==> src/rtl/maindec_mc_pkg.sv <==
// Shared types and constants for the multicycle LEGv8 main decoder.
package maindec_mc_pkg;

    localparam int unsigned OP_W    = 11;
    localparam int unsigned STATE_W = 4;

    // FSM states; encodings are visible on the debug port.
    typedef enum logic [STATE_W-1:0] {
        S_FETCH  = 4'd0,
        S_DECODE = 4'd1,
        S_MEMADR = 4'd2,
        S_MEMRD  = 4'd3,
        S_MEMWB  = 4'd4,
        S_MEMWR  = 4'd5,
        S_EXEC   = 4'd6,
        S_IMMEX  = 4'd7,
        S_ALUWB  = 4'd8,
        S_CBR    = 4'd9,
        S_UBR    = 4'd10
    } state_t;

    // Full-width opcodes.
    localparam logic [OP_W-1:0] OP_LDUR = 11'b11111000010;
    localparam logic [OP_W-1:0] OP_STUR = 11'b11111000000;
    localparam logic [OP_W-1:0] OP_ADD  = 11'b10001011000;
    localparam logic [OP_W-1:0] OP_SUB  = 11'b11001011000;
    localparam logic [OP_W-1:0] OP_AND  = 11'b10001010000;
    localparam logic [OP_W-1:0] OP_ORR  = 11'b10101010000;
    localparam logic [OP_W-1:0] OP_ADDS = 11'b10101011000;
    localparam logic [OP_W-1:0] OP_SUBS = 11'b11101011000;

    // Partial opcodes are matched as (op & mask) == pattern.
    localparam logic [OP_W-1:0] OP_IMM_MASK = 11'b11111111110;
    localparam logic [OP_W-1:0] OP_ADDI     = 11'b10010001000;
    localparam logic [OP_W-1:0] OP_SUBI     = 11'b11010001000;
    localparam logic [OP_W-1:0] OP_CB_MASK  = 11'b11111111000;
    localparam logic [OP_W-1:0] OP_CBZ      = 11'b10110100000;
    localparam logic [OP_W-1:0] OP_CBNZ     = 11'b10110101000;
    localparam logic [OP_W-1:0] OP_B_MASK   = 11'b11111100000;
    localparam logic [OP_W-1:0] OP_B        = 11'b00010100000;

    // ALU B operand select.
    localparam logic [1:0] SRCB_REG   = 2'b00;
    localparam logic [1:0] SRCB_FOUR  = 2'b01;
    localparam logic [1:0] SRCB_IMM   = 2'b10;
    localparam logic [1:0] SRCB_BROFF = 2'b11;

    // Operation class handed to aludec.
    localparam logic [1:0] ALUOP_ADD   = 2'b00;
    localparam logic [1:0] ALUOP_PASSB = 2'b01;
    localparam logic [1:0] ALUOP_FUNCT = 2'b10;

    // Raw opcode classification, before parameter enables are applied.
    typedef struct packed {
        logic ldur;
        logic stur;
        logic rtype;
        logic imm;
        logic cbz;
        logic cbnz;
        logic b;
    } op_class_t;

    function automatic logic op_match(input logic [OP_W-1:0] op,
                                      input logic [OP_W-1:0] mask,
                                      input logic [OP_W-1:0] pat);
        return (op & mask) == pat;
    endfunction

    function automatic op_class_t classify_op(input logic [OP_W-1:0] op);
        op_class_t c;
        c.ldur  = (op == OP_LDUR);
        c.stur  = (op == OP_STUR);
        c.rtype = (op == OP_ADD)  || (op == OP_SUB)  || (op == OP_AND) ||
                  (op == OP_ORR)  || (op == OP_ADDS) || (op == OP_SUBS);
        c.imm   = op_match(op, OP_IMM_MASK, OP_ADDI) || op_match(op, OP_IMM_MASK, OP_SUBI);
        c.cbz   = op_match(op, OP_CB_MASK, OP_CBZ);
        c.cbnz  = op_match(op, OP_CB_MASK, OP_CBNZ);
        c.b     = op_match(op, OP_B_MASK, OP_B);
        return c;
    endfunction

endpackage

==> src/rtl/maindec_mc_mem_wait_timer.sv <==
// Counts cycles spent waiting on mem_ready and flags a timeout.
module mem_wait_timer #(
    parameter int unsigned WAIT_MAX = 15
) (
    input  logic clk,
    input  logic reset,
    input  logic clear,
    input  logic count_en,
    output logic expired
);

    localparam int unsigned CNT_W_RAW = $clog2(WAIT_MAX + 1);
    localparam int unsigned CNT_W     = (CNT_W_RAW < 1) ? 1 : CNT_W_RAW;
    // The current waiting cycle is number count_q+1, so the limit is hit at WAIT_MAX-1.
    localparam logic [CNT_W-1:0] LAST = (WAIT_MAX == 0) ? '0 : CNT_W'(WAIT_MAX - 1);

    logic [CNT_W-1:0] count_q;
    logic [CNT_W-1:0] count_d;

    // Next count: clear wins over increment.
    always_comb begin
        count_d = count_q;
        if (clear) begin
            count_d = '0;
        end else if (count_en) begin
            count_d = count_q + CNT_W'(1);
        end
    end

    // Counter register.
    always_ff @(posedge clk) begin
        if (reset) begin
            count_q <= '0;
        end else begin
            count_q <= count_d;
        end
    end

    assign expired = (WAIT_MAX != 0) && count_en && (count_q == LAST);

endmodule

==> src/rtl/maindec_mc.sv <==
// Multicycle LEGv8 main control FSM with memory-wait timeout.
module maindec_mc
    import maindec_mc_pkg::*;
#(
    parameter bit          IMM_EN   = 1'b1,
    parameter bit          BR_EN    = 1'b1,
    parameter int unsigned WAIT_MAX = 15
) (
    input  logic        clk,
    input  logic        reset,
    input  logic [10:0] Op,
    input  logic        Zero,
    input  logic        mem_ready,
    output logic        PCWrite,
    output logic        IRWrite,
    output logic        IorD,
    output logic        PCSrc,
    output logic        Reg2Loc,
    output logic        ALUSrcA,
    output logic        MemtoReg,
    output logic        RegWrite,
    output logic        MemRead,
    output logic        MemWrite,
    output logic [1:0]  ALUSrcB,
    output logic [1:0]  ALUOp,
    output logic        instr_done,
    output logic        illegal,
    output logic        mem_err,
    output logic [3:0]  state
);

    state_t    state_q;
    state_t    state_d;
    logic      is_cbnz_q;
    logic      is_cbnz_d;

    op_class_t cls;
    logic      dec_mem;
    logic      dec_alu;
    logic      dec_imm;
    logic      dec_cb;
    logic      dec_b;
    logic      dec_legal;

    logic      wait_en;
    logic      wait_clear;
    logic      timeout;

    logic      pc_write_c;
    logic      ir_write_c;
    logic      iord_c;
    logic      pc_src_c;
    logic      reg2loc_c;
    logic      alu_src_a_c;
    logic      memtoreg_c;
    logic      reg_write_c;
    logic      mem_read_c;
    logic      mem_write_c;
    logic [1:0] alu_src_b_c;
    logic [1:0] alu_op_c;
    logic      instr_done_c;
    logic      illegal_c;
    logic      mem_err_c;

    // Opcode decode with optional instruction groups masked by parameters.
    always_comb begin
        cls       = classify_op(Op);
        dec_mem   = cls.ldur | cls.stur;
        dec_alu   = cls.rtype;
        dec_imm   = IMM_EN & cls.imm;
        dec_cb    = cls.cbz | (BR_EN & cls.cbnz);
        dec_b     = BR_EN & cls.b;
        dec_legal = dec_mem | dec_alu | dec_imm | dec_cb | dec_b;
    end

    // Memory wait tracking: only states that block on mem_ready count.
    assign wait_en = ((state_q == S_FETCH) || (state_q == S_MEMRD) || (state_q == S_MEMWR))
                     && !mem_ready;
    assign wait_clear = (state_d != state_q) || timeout;

    mem_wait_timer #(
        .WAIT_MAX (WAIT_MAX)
    ) u_wait (
        .clk      (clk),
        .reset    (reset),
        .clear    (wait_clear),
        .count_en (wait_en),
        .expired  (timeout)
    );

    // Next-state logic.
    always_comb begin
        state_d   = state_q;
        is_cbnz_d = is_cbnz_q;
        case (state_q)
            S_FETCH: begin
                if (mem_ready) begin
                    state_d = S_DECODE;
                end
            end
            S_DECODE: begin
                is_cbnz_d = BR_EN & cls.cbnz;
                if (dec_mem) begin
                    state_d = S_MEMADR;
                end else if (dec_alu) begin
                    state_d = S_EXEC;
                end else if (dec_imm) begin
                    state_d = S_IMMEX;
                end else if (dec_cb) begin
                    state_d = S_CBR;
                end else if (dec_b) begin
                    state_d = S_UBR;
                end else begin
                    state_d = S_FETCH;
                end
            end
            S_MEMADR: state_d = cls.stur ? S_MEMWR : S_MEMRD;
            S_MEMRD: begin
                if (mem_ready) begin
                    state_d = S_MEMWB;
                end else if (timeout) begin
                    state_d = S_FETCH;
                end
            end
            S_MEMWR: begin
                if (mem_ready || timeout) begin
                    state_d = S_FETCH;
                end
            end
            S_MEMWB:  state_d = S_FETCH;
            S_EXEC:   state_d = S_ALUWB;
            S_IMMEX:  state_d = S_ALUWB;
            S_ALUWB:  state_d = S_FETCH;
            S_CBR:    state_d = S_FETCH;
            S_UBR:    state_d = S_FETCH;
            default:  state_d = S_FETCH;
        endcase
    end

    // State and branch-sense registers.
    always_ff @(posedge clk) begin
        if (reset) begin
            state_q   <= S_FETCH;
            is_cbnz_q <= 1'b0;
        end else begin
            state_q   <= state_d;
            is_cbnz_q <= is_cbnz_d;
        end
    end

    // Per-state control outputs.
    always_comb begin
        pc_write_c   = 1'b0;
        ir_write_c   = 1'b0;
        iord_c       = 1'b0;
        pc_src_c     = 1'b0;
        reg2loc_c    = 1'b0;
        alu_src_a_c  = 1'b0;
        memtoreg_c   = 1'b0;
        reg_write_c  = 1'b0;
        mem_read_c   = 1'b0;
        mem_write_c  = 1'b0;
        alu_src_b_c  = SRCB_REG;
        alu_op_c     = ALUOP_ADD;
        instr_done_c = 1'b0;
        illegal_c    = 1'b0;
        mem_err_c    = 1'b0;
        case (state_q)
            S_FETCH: begin
                mem_read_c  = 1'b1;
                alu_src_b_c = SRCB_FOUR;
                alu_op_c    = ALUOP_ADD;
                ir_write_c  = mem_ready;
                pc_write_c  = mem_ready;
                mem_err_c   = timeout;
            end
            S_DECODE: begin
                alu_src_b_c  = SRCB_BROFF;
                alu_op_c     = ALUOP_ADD;
                // Second read port must see Rt for stores and compare-branches.
                reg2loc_c    = cls.stur | cls.cbz | cls.cbnz;
                illegal_c    = ~dec_legal;
                instr_done_c = ~dec_legal;
            end
            S_MEMADR: begin
                alu_src_a_c = 1'b1;
                alu_src_b_c = SRCB_IMM;
                alu_op_c    = ALUOP_ADD;
            end
            S_MEMRD: begin
                iord_c     = 1'b1;
                mem_read_c = 1'b1;
                mem_err_c  = timeout;
            end
            S_MEMWB: begin
                reg_write_c  = 1'b1;
                memtoreg_c   = 1'b1;
                instr_done_c = 1'b1;
            end
            S_MEMWR: begin
                iord_c       = 1'b1;
                mem_write_c  = 1'b1;
                reg2loc_c    = 1'b1;
                instr_done_c = mem_ready;
                mem_err_c    = timeout;
            end
            S_EXEC: begin
                alu_src_a_c = 1'b1;
                alu_src_b_c = SRCB_REG;
                alu_op_c    = ALUOP_FUNCT;
            end
            S_IMMEX: begin
                alu_src_a_c = 1'b1;
                alu_src_b_c = SRCB_IMM;
                alu_op_c    = ALUOP_FUNCT;
            end
            S_ALUWB: begin
                reg_write_c  = 1'b1;
                instr_done_c = 1'b1;
            end
            S_CBR: begin
                alu_src_a_c  = 1'b1;
                reg2loc_c    = 1'b1;
                alu_op_c     = ALUOP_PASSB;
                pc_src_c     = 1'b1;
                pc_write_c   = Zero ^ is_cbnz_q;
                instr_done_c = 1'b1;
            end
            S_UBR: begin
                pc_src_c     = 1'b1;
                pc_write_c   = 1'b1;
                instr_done_c = 1'b1;
            end
            default: begin
            end
        endcase
    end

    // Force every output low while reset is asserted.
    assign PCWrite    = ~reset & pc_write_c;
    assign IRWrite    = ~reset & ir_write_c;
    assign IorD       = ~reset & iord_c;
    assign PCSrc      = ~reset & pc_src_c;
    assign Reg2Loc    = ~reset & reg2loc_c;
    assign ALUSrcA    = ~reset & alu_src_a_c;
    assign MemtoReg   = ~reset & memtoreg_c;
    assign RegWrite   = ~reset & reg_write_c;
    assign MemRead    = ~reset & mem_read_c;
    assign MemWrite   = ~reset & mem_write_c;
    assign ALUSrcB    = reset ? 2'b00 : alu_src_b_c;
    assign ALUOp      = reset ? 2'b00 : alu_op_c;
    assign instr_done = ~reset & instr_done_c;
    assign illegal    = ~reset & illegal_c;
    assign mem_err    = ~reset & mem_err_c;
    assign state      = reset ? 4'd0 : 4'(state_q);

endmodule

==> config.mk <==
export PLATFORM = ihp-sg13g2
export DESIGN_NAME = maindec_mc
export DESIGN_NICKNAME = d
export VERILOG_FILES = /design/src/rtl/maindec_mc_pkg.sv /design/src/rtl/maindec_mc_mem_wait_timer.sv /design/src/rtl/maindec_mc.sv
export SDC_FILE = /design/constraint.sdc
export NUM_CORES = 1
export LEC_CHECK = 0
export BUFFER_PORTS_ARGS = -buffer_cell sg13g2_buf_4
export CAP_MARGIN = 20
export CORE_AREA = 18 18 81 84
export CTS_CLUSTER_SIZE = 7
export DETAILED_ROUTE_END_ITERATION = 7
export DIE_AREA = 0 0 99 102
export PLACE_DENSITY = 0.73
export SYNTH_ARGS = -nofsm -noshare
export SYNTH_HDL_FRONTEND = slang
export SYNTH_SLANG_ARGS = --single-unit
==> constraint.sdc <==
create_clock -name clk -period 1.95 [get_ports clk]
set_clock_uncertainty 0.2 [all_clocks]
set_input_delay 0.195 -clock clk [delete_from_list [all_inputs] [get_ports clk]]
set_output_delay 0.195 -clock clk [all_outputs]
set_load 0.05 [all_outputs]
==> ihp-sg13g2_excerpts/config.mk <==
# Excerpt of ihp-sg13g2/config.mk
# A value set with ?= is a default, which the design's own settings replace.
export DONT_USE_CELLS += \
sg13g2_lgcp_1 \
sg13g2_sighold \
sg13g2_slgcp_1 \
sg13g2_dfrbp_2
export CORE_MARGIN ?= 17.5
export PLACE_DENSITY ?= 0.65
export MIN_ROUTING_LAYER    ?= Metal2
export MAX_ROUTING_LAYER    ?= Metal5
==> ihp-sg13g2_excerpts/tech.lef <==
# Excerpt of ihp-sg13g2/lef/sg13g2_tech.lef
LAYER Metal2
  TYPE ROUTING ;
  DIRECTION VERTICAL ;
  PITCH 0.48 ;
  WIDTH 0.20 ;
END Metal2
LAYER Metal3
  TYPE ROUTING ;
  DIRECTION HORIZONTAL ;
  PITCH 0.42 ;
  WIDTH 0.20 ;
END Metal3
LAYER Metal4
  TYPE ROUTING ;
  DIRECTION VERTICAL ;
  PITCH 0.48 ;
  WIDTH 0.20 ;
END Metal4
LAYER Metal5
  TYPE ROUTING ;
  DIRECTION HORIZONTAL ;
  PITCH 0.42 ;
  WIDTH 0.20 ;
END Metal5
# Excerpt of ihp-sg13g2/lef/sg13g2_stdcell.lef
SITE CoreSite
  CLASS CORE ;
  SIZE 0.48 BY 3.78 ;
END CoreSite
==> ihp-sg13g2_excerpts/setRC.tcl <==
# Excerpt of ihp-sg13g2/setRC.tcl
# Resistance in kohm and capacitance in pF, per um of wire. Final timing uses extracted values instead.
set_layer_rc -layer Metal2 -resistance 2.53519E-03 -capacitance 1.69121E-04
set_layer_rc -layer Metal3 -resistance 1.54329E-03 -capacitance 1.82832E-04
set_layer_rc -layer Metal4 -resistance 6.31424E-04 -capacitance 1.66454E-04
set_layer_rc -layer Metal5 -resistance 6.84051E-04 -capacitance 8.57431E-05
set_wire_rc -signal -resistance 2.07259E-03 -capacitance 1.73072E-04
set_wire_rc -clock -resistance 2.48603E-03 -capacitance 1.44812E-04
==> ihp-sg13g2_excerpts/cells.lib <==
/* Excerpt of the cell library that the flow read, with its values unchanged. It holds, for a
   selection of cell families, the type with the most instances after synthesis (run 1). It also
   covers part of the worst setup path after synthesis (run 1). Some of that path's arcs have their
   delay table, in full. Where several tables fit an arc's edges, the slowest sets its delay; tables
   that set no delay on this path are left out. The other tables are samples, cut to their first
   index points. Everything else is left out. */
/* ihp-sg13g2/lib/sg13g2_stdcell_typ_1p20V_25C.lib */
library (sg13g2_stdcell_typ_1p20V_25C) {
  delay_model : table_lookup;
  capacitive_load_unit (1,pf);
  leakage_power_unit : "1pW";
  time_unit : "1ns";
  voltage_unit : "1V";
  nom_temperature : 25;
  nom_voltage : 1.2;
  operating_conditions (sg13g2_stdcell_typ_1p20V_25C) {
    process : 1;
    temperature : 25;
    voltage : 1.2;
  }
  power_lut_template (POWER_7x7ds1) {
    variable_1 : input_transition_time;
    variable_2 : total_output_net_capacitance;
  }
  lu_table_template (TIMING_DELAY_7x7ds1) {
    variable_1 : input_net_transition;
    variable_2 : total_output_net_capacitance;
  }
  cell (sg13g2_a21oi_1) {
    area : 9.072;
    cell_leakage_power : 114.477;
    pin (Y) {
      direction : "output";
      function : "!((A1*A2)+B1)";
    }
    pin (A1) {
      direction : "input";
      capacitance : 0.00301392;
    }
    pin (A2) {
      direction : "input";
      capacitance : 0.00304949;
    }
    pin (B1) {
      direction : "input";
      capacitance : 0.00287829;
    }
  }
  cell (sg13g2_a221oi_1) {
    area : 14.5152;
    pin (Y) {
      direction : "output";
      function : "!((A1*A2)+(B1*B2)+C1)";
      timing () {
        related_pin : "B1";
        timing_sense : negative_unate;
        timing_type : combinational;
        when : "(A1 * !A2 * B2 * !C1)";
        cell_rise (TIMING_DELAY_7x7ds1) {
          index_1 ("0.0186, 0.0966, 0.174, 0.3294, 0.6408, 1.263, 2.5074");
          index_2 ("0.001, 0.0234, 0.039, 0.0648, 0.108, 0.18, 0.3");
          values ( \
            "0.0954356, 0.296232, 0.433787, 0.660945, 1.04095, 1.67418, 2.72955", \
            "0.122105, 0.32595, 0.464102, 0.691878, 1.0722, 1.70558, 2.76193", \
            "0.141586, 0.351917, 0.490416, 0.718543, 1.0994, 1.73289, 2.78956", \
            "0.169938, 0.40228, 0.54362, 0.772564, 1.15366, 1.78748, 2.84372", \
            "0.207464, 0.48954, 0.64349, 0.881386, 1.26593, 1.90095, 2.95675", \
            "0.254606, 0.618826, 0.801697, 1.06937, 1.4767, 2.12261, 3.17955", \
            "0.323366, 0.80188, 1.03714, 1.36095, 1.83484, 2.5348, 3.6255" \
          );
        }
      }
    }
    pin (A1) {
      direction : "input";
      capacitance : 0.00296655;
    }
    pin (A2) {
      direction : "input";
      capacitance : 0.00300247;
    }
    pin (B1) {
      direction : "input";
      capacitance : 0.00292453;
    }
    pin (B2) {
      direction : "input";
      capacitance : 0.00302059;
    }
    pin (C1) {
      direction : "input";
      capacitance : 0.0028559;
    }
  }
  cell (sg13g2_nand3b_1) {
    area : 12.7008;
    pin (Y) {
      direction : "output";
      function : "!(!A_N*B*C)";
      timing () {
        related_pin : "A_N";
        timing_sense : positive_unate;
        timing_type : combinational;
        cell_fall (TIMING_DELAY_7x7ds1) {
          index_1 ("0.0186, 0.0966, 0.174, 0.3294, 0.6408, 1.263, 2.5074");
          index_2 ("0.001, 0.0234, 0.039, 0.0648, 0.108, 0.18, 0.3");
          values ( \
            "0.0761481, 0.214057, 0.307378, 0.461502, 0.71923, 1.14883, 1.86472", \
            "0.107709, 0.245637, 0.339225, 0.493611, 0.751407, 1.18122, 1.89755", \
            "0.127132, 0.265134, 0.35891, 0.513288, 0.772956, 1.2013, 1.91731", \
            "0.155041, 0.292877, 0.386609, 0.541097, 0.799201, 1.22905, 1.94541", \
            "0.192686, 0.330485, 0.424028, 0.578499, 0.836764, 1.26663, 1.98261", \
            "0.239366, 0.381156, 0.473999, 0.627672, 0.88559, 1.31557, 2.03175", \
            "0.293573, 0.447047, 0.540555, 0.693723, 0.950757, 1.38022, 2.09688" \
          );
        }
      }
    }
    pin (A_N) {
      direction : "input";
      capacitance : 0.00222256;
    }
    pin (B) {
      direction : "input";
      capacitance : 0.00297309;
    }
    pin (C) {
      direction : "input";
      capacitance : 0.00298984;
    }
  }
  cell (sg13g2_nor2_1) {
    area : 7.2576;
    cell_leakage_power : 82.9235;
    pin (Y) {
      direction : "output";
      function : "!(A+B)";
      internal_power () {
        related_pin : "B";
        rise_power (POWER_7x7ds1) {
          index_1 ("0.0186, 0.0966, 0.174");
          index_2 ("0.001, 0.0234");
          values ( \
            "0.00214703, 0.00254861", \
            "0.00206685, 0.00230515", \
            "0.00221496, 0.00228389" \
          );
        }
      }
    }
    pin (A) {
      direction : "input";
      capacitance : 0.00304068;
    }
    pin (B) {
      direction : "input";
      capacitance : 0.00291906;
    }
  }
  cell (sg13g2_o21ai_1) {
    area : 9.072;
    cell_leakage_power : 126.64;
    pin (Y) {
      direction : "output";
      function : "!((A1+A2)*B1)";
    }
    pin (A1) {
      direction : "input";
      capacitance : 0.00337155;
    }
    pin (A2) {
      direction : "input";
      capacitance : 0.0033406;
    }
    pin (B1) {
      direction : "input";
      capacitance : 0.00320963;
    }
  }
  cell (sg13g2_or3_1) {
    area : 12.7008;
    pin (X) {
      direction : "output";
      function : "(A+B+C)";
      timing () {
        related_pin : "C";
        timing_sense : positive_unate;
        timing_type : combinational;
        cell_fall (TIMING_DELAY_7x7ds1) {
          index_1 ("0.0186, 0.0966, 0.174, 0.3294, 0.6408, 1.263, 2.5074");
          index_2 ("0.001, 0.0234, 0.039, 0.0648, 0.108, 0.18, 0.3");
          values ( \
            "0.11264, 0.18736, 0.225768, 0.284654, 0.381402, 0.541525, 0.807811", \
            "0.141305, 0.216676, 0.254781, 0.314059, 0.410709, 0.570823, 0.837259", \
            "0.164365, 0.241043, 0.27962, 0.339115, 0.436031, 0.596188, 0.862563", \
            "0.199386, 0.278259, 0.316905, 0.37684, 0.474305, 0.634851, 0.901166", \
            "0.247848, 0.333104, 0.372336, 0.432446, 0.529649, 0.690653, 0.957826", \
            "0.310212, 0.407046, 0.448191, 0.509213, 0.606431, 0.766258, 1.0334", \
            "0.393843, 0.510343, 0.555991, 0.619816, 0.718433, 0.879112, 1.14576" \
          );
        }
      }
    }
    pin (A) {
      direction : "input";
      capacitance : 0.00259423;
    }
    pin (B) {
      direction : "input";
      capacitance : 0.00252763;
    }
    pin (C) {
      direction : "input";
      capacitance : 0.00240308;
    }
  }
}
Word-level counts from Yosys, hierarchy flattened
Index checks and enable logic that the tools add are counted.
{"block": "totals", "memories": 0, "input_bits": 15, "romBits": 0, "mem_bits_rw": 0, "latchBits": 0, "ff_bits": 9, "elab_cells": 107}
{"block": "classes", "n_eq_ne": 25, "bitwise": 24, "n_reduce_logical": 25, "n_div": 0, "n_addsub": 1, "n_mul": 0, "n_shift": 0, "muxes": 29, "order_cmp": 0}
{"op": "$eq 11x11->1 const B", "n": 8}
{"op": "$mux 4", "n": 10}
{"op": "$pmux 4 s6", "n": 1}
{"op": "$eq 10x10->1 const B", "n": 2}
{"op": "$eq 4x3->1 const B", "n": 4}
{"op": "$eq 4x4->1 const B", "n": 4}
{"op": "$eq 8x8->1 const B", "n": 2}
{"op": "$reduce_or 2->1", "n": 8}
{"op": "$and 1x1->1", "n": 13}
{"op": "$logic_or 1x1->1", "n": 10}
{"op": "$mux 1", "n": 10}
{"op": "$eq 4x2->1 const B", "n": 2}
{"op": "$or 1x1->1", "n": 8}
{"op": "$reduce_or 4->1", "n": 2}
{"op": "$eq 6x3->1 const B", "n": 1}
{"op": "$pmux 1 s3", "n": 2}
{"op": "$pmux 2 s3", "n": 1}
{"op": "$add 4x1->4 const B", "n": 1}
{"op": "$eq 4x1->1 const B", "n": 1}
{"op": "$logic_not 4->1", "n": 1}
{"op": "$mux 2", "n": 2}
{"op": "$ne 4x4->1", "n": 1}
{"op": "$pmux 2 s2", "n": 1}
{"op": "$mux 3", "n": 1}
{"op": "other kinds (6)", "n": 8}

Longest topological paths before layout
Gate-level depths: netlist (run 1).
{"block": "depth", "depth_word": 13, "ltp_mapped": 6}

By module
Synthesis (run 1) repeated with hierarchy kept, for this count alone.
{"block": "unflattened", "cells_unflattened": 152, "hier_area_um2": 1885.0}
{"module": "maindec_mc", "area_per_inst_um2": 1534.8, "seq_area_each_um2": 244.9, "cells_per_inst": 134, "n_inst": 1}
{"module": "mem_wait_timer", "area_per_inst_um2": 350.2, "seq_area_each_um2": 196.0, "cells_per_inst": 18, "n_inst": 1}

Worst setup path after synthesis (run 1)
OpenSTA, ideal clock, no wires.
{"block": "synth_timing", "path_type": "input port to output port", "from": "in Op[4]", "to": "out Reg2Loc", "stages": 4, "slack_ps": 334, "required_time_ps": 1555, "t_arrival_ps": 1221, "path_cell_list": "nand3b_1 or3_1 or3_1 a221oi_1"}
{"block": "synth_between", "elab_chain_len": 5, "word_cells_on_any_way": 7, "classes_between": "3 x eq/ne; 1 x mux; 3 x bitwise"}
{"element": "start, declared", "line": "maindec_mc.sv:11", "source": "input logic [10:0] Op,"}
{"element": "$eq 11x11->1 / $eq 8x8->1 (equally long branches)", "line": "maindec_mc_pkg.sv:73, maindec_mc_pkg.sv:67"}
{"element": "$or 1x1->1", "line": "maindec_mc.sv:181", "source": "reg2loc_c = cls.stur | cls.cbz | cls.cbnz;"}
{"element": "$or 1x1->1 (*)", "line": "maindec_mc.sv:181"}
{"element": "$pmux 1 s2 (*)", "line": "maindec_mc.sv:168", "source": "case (state_q)"}
{"element": "$and 1x1->1 (*)", "line": "maindec_mc.sv:244", "source": "assign Reg2Loc = ~reset & reg2loc_c;"}
{"element": "end, declared", "line": "maindec_mc.sv:18", "source": "output logic Reg2Loc,"}
Every way passes the cells marked *; elsewhere a longest branch is shown, timed or not.

Final worst setup path (run 1)
{"block": "layout_timing", "from": "reg state_q[3]", "to": "out instr_done"}
{"block": "layout_between", "elab_chain_len": 4, "word_cells_on_any_way": 9, "classes_between": "6 x eq/ne; 1 x mux; 1 x bitwise; 1 x reduce/logical"}
{"element": "start, declared", "line": "maindec_mc.sv:32", "source": "state_t state_q;"}
{"element": "start signal, assigned", "line": "maindec_mc.sv:146", "source": "state_q <= state_d;"}
{"element": "$eq 4x4->1 / $eq 4x3->1 (equally long branches)", "line": "maindec_mc.sv:168"}
{"element": "$reduce_or 4->1 (no source line)"}
{"element": "$pmux 1 s3 (*)", "line": "maindec_mc.sv:168"}
{"element": "$and 1x1->1 (*)", "line": "maindec_mc.sv:252", "source": "assign instr_done = ~reset & instr_done_c;"}
{"element": "end, declared", "line": "maindec_mc.sv:26", "source": "output logic instr_done,"}
Marks and branches as above.

The excerpt's cells in the synthesized netlist (run 1)
{"lib_cell": "nor2_1", "n": 23, "total_area_um2": 166.9}
{"lib_cell": "a21oi_1", "n": 14, "total_area_um2": 127.0}
{"lib_cell": "o21ai_1", "n": 10, "total_area_um2": 90.7}
{"lib_cell": "or3_1", "n": 4, "total_area_um2": 50.8}
{"lib_cell": "a221oi_1", "n": 2, "total_area_um2": 29.0}
{"lib_cell": "nand3b_1", "n": 1, "total_area_um2": 12.7}
{"lib_cell": "other types (22)", "n": 102, "total_area_um2": 1375.2}
{"lib_cell": "all cells", "n": 156, "total_area_um2": 1852.4}

Slew, load and delay along the worst setup path after synthesis (run 1)
OpenSTA, ideal clock, no wires.
{"block": "synth_path_start", "path_type": "input port to output port", "input_arrival_ns": 0.1950}
{"lib_cell": "nand3b_1", "pins": "A_N -> Y", "edge_in_out": "fall -> fall", "input_transition_ns": 0.0000, "load_pF": 0.0158, "arc_delay_ns": 0.1594}
{"lib_cell": "or3_1", "pins": "C -> X", "edge_in_out": "fall -> fall", "input_transition_ns": 0.1538, "load_pF": 0.0086, "arc_delay_ns": 0.1842}
{"lib_cell": "or3_1", "pins": "C -> X", "edge_in_out": "fall -> fall", "input_transition_ns": 0.0529, "load_pF": 0.0060, "arc_delay_ns": 0.1419}
{"lib_cell": "a221oi_1", "pins": "B1 -> Y", "edge_in_out": "fall -> rise", "input_transition_ns": 0.0434, "load_pF": 0.0500, "arc_delay_ns": 0.5404}
{"block": "synth_path_end", "t_arrival_ns": 1.2210, "required_time_ns": 1.5550, "slack_ns": 0.3340}

==> metrics.md, run 1 <==
| Metric | Value |
|---|---|
| Ant diodes | 0 |
| Die Span X | 99 um |
| # setup viols final | 0 |
| Hold Buf Count CTS | 0 |
| DIE HEIGHT | 102 um |
| CTS sink count | 9 |
| First-pass GRT wire length | 7450 um |
| Full die area | 10100 um2 |
| Total CTS buffers | 3 |
| Largest net degree at the start of global routing | 9 |
| Unrepaired setup endpoints after global routing | no |
| Clk slew on worst S/H paths | 50 ps |
| Max Buffers Root-to-Sink | 2 |
| Remaining routing DRC violations | 0 |
| Post-synth top area share | 23.8% |
| Number of global-route vias before repair | 1210 |
| Worst Path Arrival | 1360 ps |
| Critical-path maximum fanout | 7 |
| Crit Path Class | reg2out |
| Design area | 2450 um2 |
| P&R area growth vs syn | 32.2% |
| Post-synth top flop | dfrbpq_1 |
| PD cells | 171 nW/um2 |
| Overall Global Routing Usage | 6.54% |
| Peak VDD IR | 768 uV |
| Remaining antenna violation count after routing | 0 |
| Routability cong. | 0.518 |
| Critical Path Source Type | register |
| Minimum clock period | 1750 ps |
| Area of the core | 4010 um2 |
| Final #Nets | 224 |
| #FFs+latches synth | 9 |
| Worst-Margin Slew | 250 ps |
| Row count | 17 |
| Clock insertion delay at the later pin of the skew report | 150 ps |
| Share of layout cells above drive strength 1 | 19.7% |
| Outcome | finished clean |
| Clk root buf | buf_2 |
| CTS resizes | 0 |
| Worst hold slack | 25.2 ps |
| Router iterations before antenna repair | 4 |
| H-tree Lvls | 1 |
| Wire length per cell | 22.0 um |
| Req. time, crit path | 1550 ps |
| Relative slew slack | 90.0% |
| Final HPWL from detailed placement | 3860 um |
| # Taps | 0 |
| Endpoints failing hold | 0 |
| CTS tree | built |
| Vias per std cell | 5.87 |
| Yosys Warn Count | 1 |
| Placed Area | 2420 um2 |
| Type of the most critical hold path | in2reg |
| Routed via count | 1221 |
| Top post-synthesis cells by area | dfrbpq_1 (24%), nor2_1 (9.0%), a21oi_1 (6.9%), nor3_1 (6.9%), o21ai_1 (4.9%) |
| Element type at the critical path end | output pin |
| Postcts setup bufs | 0 |
| Syn_area_per_cell | 11.9 um2 |
| Setup tns final | 0 ps |
| Initial Util | 46.2% |
| Final period util | 89.8% |
| Remaining global-route overflow | 0 |
| Initial antenna violation count | 0 |
| Mapped Cells | 156 |
| Synth cell count leaders | nor2_1 (23), a21oi_1 (14), nor3_1 (14), nand2_1 (10), o21ai_1 (10) |
| Cell with the most instances after synthesis | nor2_1 |
| Cell taking the most area after synthesis | dfrbpq_1 |
| Cell Area, Synth | 1850 um2 |
| IO Count | 36 |
| Leak | 0.107 uW |
| 1st-iter DRT viols | 62 |
| Max Clock Freq | 0.571 GHz |
| Max-fanout violation count | 0 |
| Final slew viol count | 0 |
| Register area share after synthesis | 23.8% |
| Post-synthesis cell type count | 28 |
| Routed WL | 4580 um |
| Max-Cap Viols | 0 |
| # port buffers | 35 |
## cell families after synthesis
kind of cell	share of synthesized area, %
XOR/XNOR	4.70
AND/OR/NAND/NOR	48.4
AO/OA/AOI/OAI	15.9
other	0.392
buffers and inverters	6.86
flip-flops	23.8
## path summary, 6_finish.rpt
check | start | cells past startpoint | slack [ps] | endpoint
hold / removal | Op[3] | 3 | 30 | is_cbnz_q
hold reg to reg | is_cbnz_q | 2 | 110 | is_cbnz_q
setup reg to reg | state_q[3] | 6 | 410 | u_wait.count_q[1]
setup / recovery | state_q[3] | 7 | 200 | instr_done
## sequential cells by signal, summed over array words and instances (netlist names)
name and cells:
is_cbnz_q 1, state_q 4, u_wait.count_q 4
## cell type report
class	count	area, um2
Clock buffer	3	27.2
Timing Repair Buffer	46	590
Inverter	8	43.5
Multi-Input combinational cell	132	1280
Sequential cell	9	441
Fill cell	247	1560
Tie cell	9	65.3
Clock inverter	1	5.44
## critical path, cell delays in order (launching register included)
cell,delay [ps]
dfrbpq_1,250
buf_1,140
nor2_1,150
and2_1,170
inv_1,70
or3_1,180
a21oi_1,90
buf_4,140
## metal layers
metal | wire length, um | global-route usage, % | vias up
Metal2 | 2760 | 18.1 | 545
Metal3 | 1700 | 8.99 | 26
Metal5 | 0 | 0 | -
Metal4 | 115 | 0 | 0
Metal1 | - | - | 650
## report_power, final
| group | switching [uW] | internal [uW] |
|---|---|---|
| clock | 38.0 | 32.0 |
| sequential | 2.33 | 252 |
| combinational | 54.6 | 40.6 |
## cell usage in the layout, fill, tap and decap left out, types with 5 or more instances in the layout
cell type  Yosys  routed
a21oi_1       14      14
and2_1         5       5
and4_1         5       5
buf_1          4      10
buf_4          0      35
dfrbpq_1       9       9
inv_1          8       9
nand2_1       10      10
nand2b_1       9       9
nand3_1        5       5
nand4_1        6       6
nor2_1        23      23
nor2b_1        5       5
nor3_1        14      14
o21ai_1       10      10
or2_1          5       5
tiehi          1       9
## stage by stage
stage | util [%] | instances | total power [uW] | setup WS (ps)
floorplan | - | 164 | 312 | 334
global placement | 60.3 | 204 | 351 | 372
detailed placement | 60.3 | 204 | 352 | 364
CTS | 61.1 | 208 | 422 | 193
global route | 61.1 | 208 | 437 | 70.3
finish | 61.1 | 208 | 420 | 198
Power figures use the tool's default switching activity.
==> run 2: changes to the inputs <==
--- a/config.mk
+++ b/config.mk
@@ -8,9 +8,11 @@
 export BUFFER_PORTS_ARGS = -buffer_cell sg13g2_buf_4
 export CAP_MARGIN = 20
 export CORE_AREA = 18 18 81 84
+export CTS_CLUSTER_DIAMETER = 60
 export CTS_CLUSTER_SIZE = 7
 export DETAILED_ROUTE_END_ITERATION = 7
 export DIE_AREA = 0 0 99 102
+export GPL_TIMING_DRIVEN = 0
 export PLACE_DENSITY = 0.73
 export SYNTH_ARGS = -nofsm -noshare
 export SYNTH_HDL_FRONTEND = slang
==> metrics.md, run 2 (same netlist as run 1, synthesis figures left out) <==
| Metric | Value |
|---|---|
| Routed WL | 5100 um (+11%) |
| Element type at the critical path end | output pin |
| Sw frac | 23.6% (+0.93 points) |
| CTS sink count | 9 (unchanged) |
| P&R area growth vs syn | 38.2% |
| Remaining routing DRC violations | 0 (unchanged) |
| IO Count | 36 (unchanged) |
| Max Clock Freq | 0.551 GHz (-3.4%) |
| # Taps | 0 (unchanged) |
| Non-filler cells, final | 216 (+3.8%) |
| Most frequent cells in the layout | buf_4 (35), nor2_1 (21), buf_1 (15) |
| 1st-iter DRT viols | 105 (+69%) |
| Worst Path Arrival | 1420 ps (+60 ps) |
| Utilization after layout | 63.8% (+2.8 points) |
| Clk slew on worst S/H paths | 60 ps (about the same) |
| H-tree Lvls | 1 (unchanged) |
| Remaining global-route overflow | 0 (unchanged) |
| Vias per std cell | 6.17 (+5.1%) |
| Initial Util | 46.2% (unchanged) |
| Worst-path cell chain | buf_16, buf_1, nor2b_2, and2_1, inv_1, or3_1, a21oi_1, buf_4 |
| Sequential power share | 59.5% (-1.1 points) |
| Critical Path Source Type | register |
| P_sw | 101 uW (+6.0%) |
| CTS tree | built |
| Clock insertion delay at the later pin of the skew report | 160 ps (about the same) |
| Max-Cap Viols | 0 (unchanged) |
| Logic pwr share | 23.5% (+0.8 points) |
| Full die area | 10100 um2 (unchanged) |
| Leak | 0.104 uW (-2.6%) |
| P_int | 326 uW (+0.57%) |
| Die Span X | 99 um (unchanged) |
| Total CTS buffers | 3 (unchanged) |
| DIE HEIGHT | 102 um (unchanged) |
| Critical-path maximum fanout | 8 (+1) |
| Wire length per cell | 23.6 um (+7.3%) |
| Routed via count | 1333 (+9.2%) |
| Req. time, crit path | 1550 ps (about the same) |
| Final slew viol count | 0 (unchanged) |
| Crit Path Class | reg2out |
| Max-fanout violation count | 0 (unchanged) |
| Overall Global Routing Usage | 7.20% (+0.66 points) |
| Row count | 17 (unchanged) |
| Routability cong. | 0.519 (+0.15%) |
| Worst-Margin Slew | 304 ps (+53.7 ps) |
| Final HPWL from detailed placement | 4260 um (+11%) |
| First-pass GRT wire length | 8090 um (+8.5%) |
| Type of the most critical hold path | in2reg |
| Cells after DPL | 206 (+0.98%) |
| Router iterations before antenna repair | 4 (unchanged) |
| Initial antenna violation count | 0 (unchanged) |
| # port buffers | 35 (unchanged) |
| Relative slew slack | 87.9% (-2.1 points) |
| Max Buffers Root-to-Sink | 2 (unchanged) |
| Critical Path Max Stage Delay | 230 ps (-20 ps) |
| # setup viols final | 0 (unchanged) |
| Ant diodes | 0 (unchanged) |
| Area of the core | 4010 um2 (unchanged) |
| Critical-path top delay cell | dfrbpq_1 |
| Final #Nets | 232 (+3.6%) |
| Minimum clock period | 1810 ps (+61.7 ps) |
| Number of global-route vias before repair | 1240 (+2.5%) |
| Hold Buf Count CTS | 0 (unchanged) |
| Final period util | 93.0% (+3.2 points) |
| PD cells | 167 nW/um2 (-2.6%) |
| Most common cell after layout, fill and taps aside | buf_4 |
| Outcome | finished clean |
| Peak VDD IR | 1030 uV (+34%) |
| Largest net degree at the start of global routing | 9 (unchanged) |
| Share of layout cells above drive strength 1 | 21.8% (+2.0 points) |
| Remaining antenna violation count after routing | 0 (unchanged) |
| Setup WS post-layout | 136 ps (-61.7 ps) |
| Clk root buf | buf_2 |
| Worst slack, placed | 182 ps (-182 ps) |
| Top flop regs | state_q x4, u_wait.count_q x4, is_cbnz_q x1 |
| Endpoints failing hold | 0 (unchanged) |
| Clock Power Share | 17.1% (+0.4 points) |
[run 2: cell type report]
cell class                      count  area (um2)
Multi-Input combinational cell    132        1290
Timing Repair Buffer               48         606
Inverter                            8        43.5
Tie cell                            9        65.3
Clock inverter                      1        5.44
Buffer                              6        83.5
Sequential cell                     9         441
Clock buffer                        3        27.2
Fill cell                         232        1450
[run 2: power by group through the flow]
stage               registers (uW)  logic, uW  clock network (uW)
floorplan                      258       54.0                   0
global placement               258       91.8                   0
detailed placement             258       95.6                   0
CTS                            254       96.3                74.9
global route                   254        108                82.1
finish                         254        100                72.9
[run 2: layer usage]
layer   vias to the layer above  track usage [%]  wire length (um)
Metal3                       71             9.55              1860
Metal4                        0                0               369
Metal5                        -                0                 0
Metal1                      663                -                 -
Metal2                      599             20.4              2870
[run 2: worst paths after layout]
path,start,endpoint,slack (ps),cells past startpoint
worst max-delay path,state_q[1],instr_done,140,8
worst min-delay path,Op[3],is_cbnz_q,30,3
worst max register to register,state_q[1],u_wait.count_q[3],220,7
worst min register to register,is_cbnz_q,is_cbnz_q,110,2
[run 2: critical path: cells and delay by family, from the launching register on]
family | cells | cell delay (ps)
and+or+nand+nor | 3 | 480
DFF | 1 | 230
AOI/OAI and AO/OA | 1 | 90
buffers and inverters | 4 | 450
[run 2: repair_timing]
action,4_1_cts,5_1_grt
gates resized for setup,1,3
setup buffers,0,6
setup endpoints to repair,1,6
[run 2: through the flow]
step                      hold slack, ps  setup TNS, ps  power (uW)  area (um2)
after global routing                28.4          -2.75         444        2560
after detailed placement             109              0         354        2470
after CTS                           25.6              0         425        2510
after global placement              97.4              0         350        2420
after floorplan                     83.0              0         312        1910
final                               25.2              0         427        2560
==> run 3: changes to the inputs <==
--- a/config.mk
+++ b/config.mk
@@ -13,6 +13,7 @@
 export DETAILED_ROUTE_END_ITERATION = 7
 export DIE_AREA = 0 0 99 102
 export GPL_TIMING_DRIVEN = 0
+export HOLD_SLACK_MARGIN = 0.03
 export PLACE_DENSITY = 0.73
 export SYNTH_ARGS = -nofsm -noshare
 export SYNTH_HDL_FRONTEND = slang
==> metrics.md, run 3 (same netlist as run 1, synthesis figures left out) <==
| Metric | Value |
|---|---|
| Outcome | finished clean |
| Full die area | 10100 um2 (unchanged) |
| P&R area growth vs syn | 39.1% |
| Max-fanout violation count | 0 (unchanged) |
| Worst-Margin Slew | 303 ps (-0.159 ps) |
| Total CTS buffers | 3 (unchanged) |
| Worst hold slack | 71.9 ps (+46.7 ps) |
| Most frequent cells in the layout | buf_4 (35), nor2_1 (21), buf_1 (15) |
| Final HPWL from detailed placement | 4260 um (unchanged) |
| Share of layout cells above drive strength 1 | 21.7% (-0.10 points) |
| Routed WL | 5120 um (+0.51%) |
| Tot Pwr | 428 uW (+0.22%) |
| DR top layer | Metal5 |
| IO Count | 36 (unchanged) |
| Initial antenna violation count | 0 (unchanged) |
| Vias per std cell | 6.23 (+0.88%) |
| Peak VDD IR | 1030 uV (-0.23%) |
| Clock insertion delay at the later pin of the skew report | 160 ps (about the same) |
| Ant diodes | 0 (unchanged) |
| Max Clock Freq | 0.549 GHz (-0.40%) |
| Critical-path maximum fanout | 8 (unchanged) |
| Most common cell after layout, fill and taps aside | buf_4 |
| H-tree Lvls | 1 (unchanged) |
| Req. time, crit path | 1550 ps (about the same) |
| Hold path start | reset |
| Max Buffers Root-to-Sink | 2 (unchanged) |
| Non-filler cells, final | 217 (+0.46%) |
| Final period util | 93.4% (+0.38 points) |
| Largest net degree at the start of global routing | 9 (unchanged) |
| Endpoints failing hold | 0 (unchanged) |
| Wl on Metal2 | 2840 um (-1.3%) |
| Minimum clock period | 1820 ps (+7.33 ps) |
| Routability cong. | 0.519 (unchanged) |
| Critical Path Source Type | register |
| First-pass GRT wire length | 8120 um (+0.45%) |
| Crit Path Class | reg2out |
| Type of the most critical hold path | in2reg |
| Initial Util | 46.2% (unchanged) |
| Final #Nets | 233 (+0.43%) |
| Element type at the critical path end | output pin |
| Router iterations before antenna repair | 4 (unchanged) |
| Routed via count | 1351 (+1.4%) |
| # port buffers | 35 (unchanged) |
| 1st-iter DRT viols | 122 (+16%) |
| DIE HEIGHT | 102 um (unchanged) |
| Wire length per cell | 23.6 um (about the same) |
| Die Span X | 99 um (unchanged) |
| Clk root buf | buf_2 |
| Remaining routing DRC violations | 0 (unchanged) |
| CTS tree | built |
| Top flop regs | state_q x4, u_wait.count_q x4, is_cbnz_q x1 |
| Fill cells | 232 (unchanged) |
| Worst reg2reg path startpoint | state_q[1] |
| Metal4 WL post-DR | 401 um (+8.7%) |
| Setup slack, reg-to-reg | 190 ps (-30 ps) |
| Final slew viol count | 0 (unchanged) |
| Routed wl Metal3 | 1870 um (+0.54%) |
| Cells after DPL | 206 (unchanged) |
| Worst Path Arrival | 1430 ps (about the same) |
| CTS sink count | 9 (unchanged) |
| Leak | 0.103 uW (-0.76%) |
| # setup viols final | 0 (unchanged) |
| Crit. Startpoint | state_q[1] |
| # Taps | 0 (unchanged) |
| Remaining antenna violation count after routing | 0 (unchanged) |
| Row count | 17 (unchanged) |
| Overall Global Routing Usage | 7.22% (+0.021 points) |
| PD cells | 166 nW/um2 (-0.42%) |
| Utilization after layout | 64.3% (+0.41 points) |
| Clk slew on worst S/H paths | 60 ps (about the same) |
| Remaining global-route overflow | 0 (unchanged) |
| Relative slew slack | 87.9% (about the same) |
| Number of global-route vias before repair | 1245 (+0.40%) |
| Area of the core | 4010 um2 (unchanged) |
| Max-Cap Viols | 0 (unchanged) |
run 3: path summary, 6_finish.rpt:
path / to / cells after the start
worst min-delay path: state_q[0] / 3
worst min register to register: is_cbnz_q / 2
worst max register to register: u_wait.count_q[3] / 7
worst max-delay path: instr_done / 8
run 3: layout make-up:
type	instances	area, um2	area share [%]
buffer	6	83.5	3.24
clock inverter	1	5.44	0.211
inverter	8	43.5	1.69
multi-input combinational	132	1290	50.0
sequential	9	441	17.1
tie	9	65.3	2.54
clock buffer	3	27.2	1.06
timing repair buffer	49	622	24.2
run 3: where the power goes:
group	internal (uW)	switching (uW)
logic	43.7	57.8
clock network	32.1	40.4
registers	252	2.31
total	328	100
run 3: repair_timing:
item                                    in CTS  in global routing
resized for setup                            1                  3
endpoints found under the setup margin       1                  6
setup buffers                                0                  6
hold endpoints to repair                     1                  0
hold buffers                                 1                  0
gates cloned                                 0                  0
run 3: critical path, cell delays in order, from the launching register on:
cell	delay, ps
dfrbpq_1	230
buf_16	90
buf_1	160
nor2b_2	130
and2_1	160
inv_1	70
or3_1	190
a21oi_1	90
buf_4	150
run 3: metrics by stage:
step           area [um2]  worst slack [ps]  TNS (ps)
2_1_floorplan        1910               334         0
3_3_place_gp         2420               355         0
3_5_place_dp         2470               182         0
4_1_cts              2520              38.1         0
5_1_grt              2580             -2.75     -2.75
6_report             2580               129         0
run 3: metal layers:
metal,vias up,global-route usage [%]
Metal1,666,-
Metal2,605,20.5
Metal3,77,9.55
Metal5,-,0
Metal4,3,0
